## config.mk

```make
export PLATFORM = asap7
export DESIGN_NAME = shr_64b_pipe
export DESIGN_NICKNAME = d
export VERILOG_FILES = /design/src/rtl/shr_64b_pipe.sv
export SDC_FILE = /design/constraint.sdc
export NUM_CORES = 1
export LEC_CHECK = 0
export BUFFER_PORTS_ARGS = -buffer_cell BUFx2_ASAP7_75t_R
export CELL_PAD_IN_SITES_DETAIL_PLACEMENT = 0
export CELL_PAD_IN_SITES_GLOBAL_PLACEMENT = 1
export CORE_ASPECT_RATIO = 1.5
export CORE_MARGIN = 3
export CORE_UTILIZATION = 48
export CORNER = BC
export CTS_CLUSTER_DIAMETER = 10
export DETAILED_ROUTE_END_ITERATION = 8
export GPL_TIMING_DRIVEN = 0
export PLACE_DENSITY_LB_ADDON = 0.08
export SLEW_MARGIN = 15
export SYNTH_ARGS = -nofsm -noshare
export SYNTH_HDL_FRONTEND = slang
export SYNTH_SLANG_ARGS = --single-unit
```

## constraint.sdc

```tcl
# times in ps, capacitances in fF
create_clock -name clk_i -period 489 [get_ports clk_i]
set_clock_uncertainty 10 [all_clocks]
set_input_delay 24.45 -clock clk_i [delete_from_list [all_inputs] [get_ports clk_i]]
set_output_delay 24.45 -clock clk_i [all_outputs]
set_load 1 [all_outputs]
```

## src/rtl/shr_64b_pipe.sv

```systemverilog
// shr_64b_pipe: pipelined 64-bit logical/arithmetic right shifter with sticky output and global-stall valid/ready
module shr_64b_pipe #(
  parameter logic [5:0] STAGE_REG = 6'b001001,
  parameter bit         REG_OUT   = 1'b1
) (
  input  logic        clk_i,
  input  logic        rst_i,
  input  logic        arith_i,
  input  logic        carry_i,
  input  logic [5:0]  shift_i,
  input  logic [63:0] in_data_i,
  input  logic        in_valid_i,
  output logic        in_ready_o,
  output logic [63:0] out_data_o,
  output logic        out_sticky_o,
  output logic        out_valid_o,
  input  logic        out_ready_i
);
  localparam bit COMB = (STAGE_REG == 6'd0) && !REG_OUT;
  logic [63:0] dd [0:6];
  logic        st [0:6];
  logic [5:0]  sh [0:6];
  logic        fl [0:6];
  logic        vl [0:6];
  logic        advance;
  assign advance    = COMB ? out_ready_i : (!out_valid_o || out_ready_i);
  assign in_ready_o = advance;
  assign dd[0] = in_data_i;
  assign st[0] = 1'b0;
  assign sh[0] = shift_i;
  assign fl[0] = arith_i ? in_data_i[63] : carry_i;
  assign vl[0] = in_valid_i;
  for (genvar k = 0; k < 6; k++) begin : g_stage
    localparam int N = 32 >> k;
    logic [63:0] cd;
    logic        cs;
    logic        sel;
    assign sel = sh[k][5-k];
    assign cd  = sel ? {{N{fl[k]}}, dd[k][63:N]} : dd[k];
    assign cs  = st[k] | (sel & |dd[k][N-1:0]);
    if (STAGE_REG[k]) begin : g_reg
      logic [63:0] rd;
      logic [5:0]  rsh;
      logic        rs, rf, rv;
      always_ff @(posedge clk_i or posedge rst_i) begin
        if (rst_i) begin
          rd  <= '0;
          rs  <= 1'b0;
          rsh <= '0;
          rf  <= 1'b0;
          rv  <= 1'b0;
        end else if (advance) begin
          rd  <= cd;
          rs  <= cs;
          rsh <= sh[k];
          rf  <= fl[k];
          rv  <= vl[k];
        end
      end
      assign dd[k+1] = rd;
      assign st[k+1] = rs;
      assign sh[k+1] = rsh;
      assign fl[k+1] = rf;
      assign vl[k+1] = rv;
    end else begin : g_comb
      assign dd[k+1] = cd;
      assign st[k+1] = cs;
      assign sh[k+1] = sh[k];
      assign fl[k+1] = fl[k];
      assign vl[k+1] = vl[k];
    end
  end
  if (REG_OUT) begin : g_out
    logic [63:0] od;
    logic        os, ov;
    always_ff @(posedge clk_i or posedge rst_i) begin
      if (rst_i) begin
        od <= '0;
        os <= 1'b0;
        ov <= 1'b0;
      end else if (advance) begin
        od <= dd[6];
        os <= st[6];
        ov <= vl[6];
      end
    end
    assign out_data_o   = od;
    assign out_sticky_o = os;
    assign out_valid_o  = ov;
  end else begin : g_direct
    assign out_data_o   = dd[6];
    assign out_sticky_o = st[6];
    assign out_valid_o  = vl[6];
  end
endmodule

```

==> impl_results.md, run 1 <==
- Final antenna-violating net count: 0
- Switching component of the power: 1.342 mW
- Final net count: 2185
- F_max: 3252 MHz
- Slew headroom: 65.53%
- Count of state elements after synthesis: 207
- Number of fillers in the final layout: 2348
- Dominant delay contributor by cell family on the critical path: buffers and inverters
- Cell types occupying the most area after synthesis: DFFASRHQNx1, OA211x2, AO21x1
- Cell area after technology mapping: 194.3 um2
- Final HPWL DP: 4793 um
- Placeable core region: 397.6 um2
- Combinational cell fraction of total power: 55.0%
- Depth of the worst register-to-register path: 8
- Crit path kind: reg2out
- Std-Cell Rows: 90
- Final-report setup violation count: 0
- Die W: 22.43 um
- Category of the worst setup path capture point: output port
- Length of routed wiring on M2: 1757 um
- Area of all placed cells without fillers: 241.2 um2
- CP Launch Type: flip-flop
- Number of levels the H-tree was split into: 1
- Drt initial violations: 371
- Clock group share of total power: 12.7%
- Resize count post-CTS: 0
- Number of global-route vias before repair: 14980
- Post-synthesis sequential area ratio: 40.38%
- Number of buffers added by the clock tree synthesis step: 12
- Number of sinks on the clock net: 207
- Critical path required time: 455 ps
- Total internal power: 2.251 mW
- Clock latency on the worst-skew pair: 64 ps
- Total buffers and inverters traversed by the critical path: 5
- Routed WL per cell: 2.548 um
- First-pass GRT wire length: 8569 um
- Number of distinct library cell variants in the gate-level netlist after synthesis: 24
- Hold Crit Class: in2reg
- Number of setup buffers added after CTS: 0
- N_diodes: 0
- Amount of wire on M3 after detailed routing: 3172 um
- Clock tree from TritonCTS: done
- Number of vias per cell after detailed routing: 7.253
- Full die area: 687.3 um2
- Reg-to-reg slack, setup: 247 ps
- Worst hold path depth: 6
- Outcome: finished, final reports clean
- Share of power burned in registers: 32.3%
- Arrival time reported for the critical path endpoint: 273 ps
- Maximum fanout count along the critical path: 10
- Fraction of post-synthesis cell area in the top cell type by area: 40.38%
- Starting density of the core: 48.88%
- Period Utilization, post-route: 62.88%
- Buffer cell driving the clock tree root: BUFx8
- Slowest stage cell on the critical path: DFFASRHQNx1
- Vias after detailed routing: 16630
- Critical Path Stages: 6
- Period minus WS final: 307.5 ps
- Largest net degree at the start of global routing: 51
- I/O pin total: 143
- Average size of a mapped cell: 0.1283 um2
- Area Overhead vs Synth: 24.11%
- M4 wire length: 601 um
- Post-route core utilization: 60.66%
- VDD IR max: 7896 uV
- Wirelength, routed: 5840 um
- Global route overflow: 0
- Count of buffers from port buffering: 141
- Final hold violation count: 0
- # Max-Cap Violations: 0
- Gate Count Post-Synth: 1515
- Number of remaining DRC errors: 0
- Layout cell share with drive strength beyond 1: 45.12%
- Largest area contributor in the synthesized netlist: DFFASRHQNx1
- Pins over their slew limit: 0
- Power density of the placed cells: 14900 mW/mm2
- Die Height: 30.64 um
- Delay of the slowest critical-path stage: 45 ps
- DRT Pass-1 Iters: 4
- Cell chain of the critical path: NOR2x1 > INVx1 > BUFx2 > BUFx2 > BUFx3 > BUFx2
- Area of placed instances: 220.2 um2
- RD Place Congestion: 0.6830
- Worst-margin pin slew: 110.3 ps
- Clk slew on worst S/H paths: 18 ps
- Dominant cell type by count on the critical path: BUFx2
- Proportion of total power due to net switching: 37.36%
- RSZ-0062 raised after global routing: no
- Yosys warning count: 1
- Final total power: 3.593 mW
- CTS Buffer Depth: 3
- GRT Resource Usage Total: 9.901%
- Static Leak: 117.6 nW
- Highest metal used: M7
[power groups by stage]
stage | clock network (mW) | logic [mW] | registers, mW
finish | 0.456 | 1.98 | 1.16
global route | 0.478 | 2.07 | 1.17
CTS | 0.460 | 1.98 | 1.16
detailed placement | 0 | 1.91 | 1.18
global placement | 0 | 1.89 | 1.19
floorplan | 0 | 1.55 | 1.16
[synthesized netlist by cell type, drive strengths merged]
| cell | instances |
|---|---|
| AO211 | 4 |
| TIEHI | 1 |
| OR3 | 64 |
| AND4 | 12 |
| OAI21 | 7 |
| OR2 | 2 |
| AND3 | 15 |
| OA211 | 304 |
| OR4 | 6 |
| OR5 | 4 |
| NAND2 | 157 |
| DFFASRHQN | 207 |
| AOI21 | 49 |
| AO21 | 200 |
| OA31 | 1 |
| OA21 | 86 |
| INV | 223 |
| BUF | 137 |
| AND2 | 26 |
| NOR2 | 10 |
[cell usage in the layout, fill, tap and decap left out, drive strengths merged, types with 26 or more instances in the layout]
cell type,netlist,layout
OA211,304,304
OR3,64,64
DFFASRHQN,207,207
INV,223,224
TIEHI,1,207
OA21,86,86
BUF,137,527
AND2,26,26
NAND2,157,157
AOI21,49,49
AO21,200,200
[worst min-delay path, cell delays in order]
cell	delay, ps
BUFx2	12
INVx1	6
OA211x2	18
BUFx2	13
AOI21x1	5
BUFx2	12
[cell families after synthesis]
group           count (synthesis)  share of synthesized area, %
compound gates                651                         35.72
buf+inv                       360                         10.33
flops                         207                         40.38
other cells                     1                       0.02251
simple gates                  296                         13.55
[metrics by stage]
step	std cells	hold WS, ps	worst slack, ps	setup TNS, ps
final	2292	1.896	181.5	0
after global routing	2292	1.441	173.3	0
after CTS	2292	0.6756	181.2	0
after detailed placement	2046	26.75	250.4	0
after global placement	2042	26.61	-52.30	-7435
after floorplan	1721	17.37	62.66	0
[metal layers]
layer	global-route usage (%)	vias to the layer above
M1	-	6253
M2	17.66	9255
M3	23.21	943
M4	3.374	162
M5	3.194	6
M6	0.008807	6
M7	0.2526	-
[sequential cells by signal, indices dropped and copies added, names as in the netlist]
name,cells
g_stage.g_reg.rd,128
g_stage.g_reg.rf,2
g_stage.g_reg.rs,2
g_stage.g_reg.rsh,7
g_stage.g_reg.rv,2
out_data_o,64
out_sticky_o,1
out_valid_o,1
[repair_timing]
| item | CTS | global route |
|---|---|---|
| hold buffers | 229 | 0 |
| endpoints found under the hold margin | 130 | 0 |
| setup endpoints to repair | 0 | 0 |
[final timing paths]
| check | start | end |
|---|---|---|
| worst max-delay path | out_valid_o | in_ready_o |
| worst min-delay path | in_data_i[7] | g_stage[0].g_reg.rd[7] |
| worst max register to register | out_valid_o | g_stage[0].g_reg.rd[2] |
| worst min register to register | g_stage[3].g_reg.rv | out_valid_o |
| max in group asynchronous | rst_i | g_stage[0].g_reg.rd[54] |
| min in group asynchronous | rst_i | out_data_o[18] |
[final cells by class]
class	count	area, um2	area share (%)
buffer	137	10.32	4.280
timing repair buffer	374	28.26	11.71
inverter	223	9.783	4.056
clock buffer	16	4.214	1.747
tap	180	5.249	2.176
tie	207	9.054	3.754
multi-input combinational	947	95.75	39.70
clock inverter	1	0.1021	0.04231
sequential	207	78.47	32.53
(Power assumes the default switching activity.)
==> run 2, diff against run 1 <==
==> constraint.sdc (replaced) <==
# times in ps, capacitances in fF
create_clock -name clk_i -period 300 [get_ports clk_i]
set_clock_uncertainty 10 [all_clocks]
set_input_delay 15 -clock clk_i [delete_from_list [all_inputs] [get_ports clk_i]]
set_output_delay 15 -clock clk_i [all_outputs]
set_load 1 [all_outputs]
==> run 2 against run 1 <==
First-iteration DRC count grew 14%. Global-route usage up 0.11 points. Wire length up 1.5%. Sequential power increased by 63%.
==> impl_results.md, run 2 (same netlist as run 1, synthesis figures left out) <==
- Hold Crit Class: in2reg
- Std-Cell Rows: 90
- Final HPWL DP: 4764 um
- Buffer cell driving the clock tree root: BUFx8
- Routed WL per cell: 2.521 um
- Worst-margin pin slew: 207.2 ps
- Post-Route Setup TNS: 0 ps
- Maximum fanout count along the critical path: 19
- Drt initial violations: 424
- Global route overflow: 0
- Category of the worst setup path capture point: output port
- Count of buffers from port buffering: 141
- Most frequent standard cell in the layout excluding fill and tap cells: BUFx2
- Hold Worst Slack: 0.8590 ps
- Number of sinks on the clock net: 207
- Starting density of the core: 48.88%
- Final hold violation count: 0
- Biggest register: g_stage.g_reg.rd
- Resize count post-CTS: 0
- Final-report setup violation count: 0
- Area Overhead vs Synth: 25.98%
- Clock latency on the worst-skew pair: 64 ps
- CTS Buffer Depth: 3
- Flip-flop count of the largest register after layout: 128
- Number of remaining DRC errors: 0
- Final antenna-violating net count: 0
- Pins over their slew limit: 0
- Layout cell share with drive strength beyond 1: 46.64%
- First-pass GRT wire length: 8697 um
- Arrival time reported for the critical path endpoint: 252 ps
- CP Launch Type: flip-flop
- Die W: 22.43 um
- Final net count: 2242
- Wirelength, routed: 5929 um
- RD Place Congestion: 0.6789
- F_max: 3605 MHz
- Placeable core region: 397.6 um2
- Static Leak: 119.5 nW
- Crit path kind: reg2out
- VDD IR max: 14090 uV
- Period Utilization, post-route: 92.45%
- GRT Resource Usage Total: 10.01%
- Number of buffers added by the clock tree synthesis step: 12
- Largest net degree at the start of global routing: 76
- Full die area: 687.3 um2
- Number of levels the H-tree was split into: 1
- # Max-Cap Violations: 0
- Vias after detailed routing: 16970
- Die Height: 30.64 um
- Clock tree from TritonCTS: done
- Most used cells in the layout excluding fill and tap cells: BUFx2, OA211x2, INVx1
- RSZ-0062 raised after global routing: no
- Outcome: finished, final reports clean
- I/O pin total: 143
- DRT Pass-1 Iters: 4
- N_diodes: 0
- Number of vias per cell after detailed routing: 7.216
- Clk slew on worst S/H paths: 19 ps
- Number of fillers in the final layout: 2298
- Period minus WS final: 277.4 ps
- Slew headroom: 35.26%
- Number of setup buffers added after CTS: 0
- Number of global-route vias before repair: 15480
- Critical path required time: 275 ps
- Power density of the placed cells: 23990 mW/mm2
## run 2: cell count changes in the layout (fill, tap and decap cells not counted), sizes merged
cell	before	now
BUF	527	586
INV	224	225
## run 2: final timing paths
path	from	to	slack, ps	cells after the start
max	out_valid_o	in_ready_o	23	5
min	in_data_i[58]	g_stage[0].g_reg.rd[26]	0.9	7
max reg2reg	out_valid_o	g_stage[0].g_reg.rd[1]	52	8
min reg2reg	g_stage[3].g_reg.rv	out_valid_o	24	1
max in group asynchronous	rst_i	g_stage[3].g_reg.rd[47]	189	6
min in group asynchronous	rst_i	out_data_o[31]	3	6
## run 2: report_power, final
part           total [mW]  internal, mW  switching [mW]
registers            1.89          1.59           0.299
logic                3.25          1.70            1.55
clock network       0.729         0.373           0.355
## run 2: layout make-up
type,instances,area (um2),area share (%)
Buffer,136,10.25,4.187
Clock buffer,18,4.097,1.673
Clock inverter,2,0.1604,0.06551
Inverter,223,9.812,4.008
Multi-Input combinational cell,947,95.75,39.11
Sequential cell,207,78.47,32.05
Tap cell,180,5.249,2.144
Tie cell,207,9.054,3.698
Timing Repair Buffer,432,31.99,13.07
## run 2: stage by stage
step                power (mW)  instance area, um2  util [%]  instances  setup WS [ps]
CTS                      5.878               244.8     61.56       2351          22.50
floorplan                4.396               203.4         -       1721          83.66
finish                   5.874               244.8     61.58       2352          22.64
global route             6.080               244.8     61.58       2352          15.00
detailed placement       5.021               219.6     55.23       2044          68.50
global placement         5.005               218.9     55.05       2042          1.725
## run 2: metal layers
metal / track usage [%] / up-vias / routed length, um / part of all wire (%)
M1: - / 6370 / - / -
M2: 17.81 / 9342 / 1795 / 30
M3: 23.38 / 1072 / 3177 / 54
M4: 3.346 / 187 / 614 / 10
M5: 3.634 / 0 / 343 / 5.8
M6: 0 / 0 / 0 / 0
M7: 0 / - / 0 / 0
## run 2: critical path, cell delays in order, from the launching register on
cell	delay, ps
DFFASRHQNx1	46
NOR2x1	24
INVx1	16
BUFx2	44
BUFx3	35
BUFx2	20
## run 2: timing repair
item / 4_1_cts / 5_1_grt
endpoints found under the hold margin: 133 / 1
hold buffers: 288 / 1
setup endpoints to repair: 1 / 0
==> run 3, diff against run 2 <==
--- a/config.mk
+++ b/config.mk
@@ -6,11 +6,12 @@
 export NUM_CORES = 1
 export LEC_CHECK = 0
 export BUFFER_PORTS_ARGS = -buffer_cell BUFx2_ASAP7_75t_R
-export CELL_PAD_IN_SITES_DETAIL_PLACEMENT = 0
-export CELL_PAD_IN_SITES_GLOBAL_PLACEMENT = 1
+export CAP_MARGIN = 5
+export CELL_PAD_IN_SITES_DETAIL_PLACEMENT = 1
+export CELL_PAD_IN_SITES_GLOBAL_PLACEMENT = 2
 export CORE_ASPECT_RATIO = 1.5
 export CORE_MARGIN = 3
-export CORE_UTILIZATION = 48
+export CORE_UTILIZATION = 40
 export CORNER = BC
 export CTS_CLUSTER_DIAMETER = 10
 export DETAILED_ROUTE_END_ITERATION = 8
==> run 3 against run 2 <==
Non-clock buffer count did not move. Hold slack improved by 3.0 ps. Clock power is 6.9% higher. Die area is 15% higher. Worst setup slack worse by 1.7 ps. Highest routed layer is now M6. Core utilization down 10 points. Sequential share of layout area is 0.15 points lower.
==> impl_results.md, run 3 (same netlist as run 1, synthesis figures left out) <==
- Drt initial violations: 383
- Switching component of the power: 2.252 mW
- I/O pin total: 143
- Final-report setup violation count: 0
- Number of remaining DRC errors: 0
- Number of fillers in the final layout: 3627
- Area of placed instances: 220.4 um2
- Number of buffers added by the clock tree synthesis step: 12
- Arrival time reported for the critical path endpoint: 254 ps
- Reg-to-reg slack, setup: 45 ps
- Combinational cell fraction of total power: 55.1%
- Die Height: 33.00 um
- Outcome: finished, final reports clean
- Placeable core region: 479.2 um2
- Most used cells in the layout excluding fill and tap cells: BUFx2, OA211x2, INVx1
- Final total power: 5.960 mW
- First-pass GRT wire length: 9578 um
- CTS Buffer Depth: 3
- Category of the worst setup path capture point: output port
- Std-Cell Rows: 99
- Share of power burned in registers: 31.8%
- Maximum fanout count along the critical path: 19
- Count of buffers from port buffering: 141
- Clock latency on the worst-skew pair: 64 ps
- Cell chain of the critical path: NOR2x1 > INVx1 > BUFx2 > BUFx3 > BUFx2
- Post-route core utilization: 51.34%
- Die W: 24.00 um
- Period minus WS final: 279.0 ps
- Final HPWL DP: 5181 um
- Delay of the slowest critical-path stage: 46 ps
- Slowest stage cell on the critical path: DFFASRHQNx1
- Area of all placed cells without fillers: 246.0 um2
- Depth of the worst register-to-register path: 8
- GRT Resource Usage Total: 9.667%
- Hold Crit Class: in2reg
- Post-Layout Cell Count: 2370
- Layout cell share with drive strength beyond 1: 46.64%
- Area Overhead vs Synth: 26.59%
- Period Utilization, post-route: 93.00%
- Number of levels the H-tree was split into: 1
- Worst-margin pin slew: 179.7 ps
- Vias after detailed routing: 17080
- Most frequent standard cell in the layout excluding fill and tap cells: BUFx2
- Clock tree from TritonCTS: done
- Final net count: 2242
- # Max-Cap Violations: 0
- Starting density of the core: 40.55%
- Number of sinks on the clock net: 207
- Number of vias per cell after detailed routing: 7.208
- Power density of the placed cells: 24230 mW/mm2
- Cell Count Post-Placement: 2063
- Largest net degree at the start of global routing: 70
- Worst hold path depth: 7
- Flip-flop count of the largest register after layout: 128
- Critical path required time: 275 ps
- Full die area: 791.8 um2
- Buffer cell driving the clock tree root: BUFx8
- Static Leak: 120.2 nW
- Pins over their slew limit: 0
- Dominant cell type by count on the critical path: BUFx2
- Global route overflow: 0
- Final antenna-violating net count: 0
- F_max: 3584 MHz
- Total internal power: 3.708 mW
- VDD IR max: 5999 uV
- RSZ-0062 raised after global routing: no
- Resize count post-CTS: 0
- Clk slew on worst S/H paths: 16 ps
- Slew headroom: 43.86%
- Clock group share of total power: 13.1%
- RD Place Congestion: 0.7065
- DRT Pass-1 Iters: 4
- N_diodes: 0
- Post-Place Setup Slack: 67.18 ps
- Final hold violation count: 0
- Biggest register: g_stage.g_reg.rd
- Number of global-route vias before repair: 16040
- Worst-case setup margin in the final layout: 20.99 ps
- Wirelength, routed: 6564 um
- Routed WL per cell: 2.770 um
- Crit path kind: reg2out
- Proportion of total power due to net switching: 37.78%
- CP Launch Type: flip-flop
[run 3: cell count changes in the layout (fill, tap and decap cells not counted)]
cell	change
BUFx12	+1
BUFx16f	+1
BUFx2	-6
BUFx8	+2
INVx4	+1
INVx5	+1
[run 3: repair_timing]
item | CTS | global route
hold endpoints to repair | 228 | 0
setup buffers | 0 | 0
endpoints found under the setup margin | 1 | 0
hold buffers | 288 | 0
[run 3: worst paths after layout]
kind / from / end
min reg2reg: g_stage[3].g_reg.rv / out_valid_o
max reg2reg: out_valid_o / g_stage[0].g_reg.rd[1]
min in group asynchronous: rst_i / out_data_o[17]
max in group asynchronous: rst_i / g_stage[0].g_reg.rd[25]
max: out_valid_o / in_ready_o
min: carry_i / g_stage[0].g_reg.rf
[run 3: worst max-delay path: cells and delay by family, from the launching register on]
| family | cells | cell delay (ps) |
|---|---|---|
| flops | 1 | 46 |
| simple gates | 1 | 24 |
| buf+inv | 4 | 114 |
[run 3: layout make-up]
class                   count  area, um2  area share (%)
multi-input cells         947      95.75           38.92
flip-flops and latches    207      78.47           31.90
repair buffers            432      32.24           13.10
plain buffers             136      10.25           4.166
inverters                 223      9.812           3.989
tie cells                 207      9.054           3.680
well taps                 198      5.774           2.347
clock buffers              16      4.316           1.754
clock inverters             4     0.3499          0.1422
[run 3: power by group through the flow]
stage                     registers (mW)  logic (mW)  clock network, mW
final                               1.90        3.28              0.779
after global routing                1.92        3.44              0.816
after CTS                           1.90        3.28              0.787
after detailed placement            1.92        3.14                  0
after global placement              1.93        3.11                  0
after floorplan                     1.87        2.52                  0
[run 3: routing by layer]
metal	GRT usage, %	up-vias	routed length, um
M1	-	6370	-
M2	17.06	9701	2102
M3	23.43	842	3625
M4	2.900	169	531
M5	2.932	2	302
M6	0	0	1
M7	0	-	0
[run 3: metrics by stage]
stage,setup TNS [ps],hold WS (ps)
floorplan,0,7.916
global placement,-94.50,20.24
detailed placement,0,17.16
CTS,0,0.1385
global route,0,2.261
finish,0,3.876
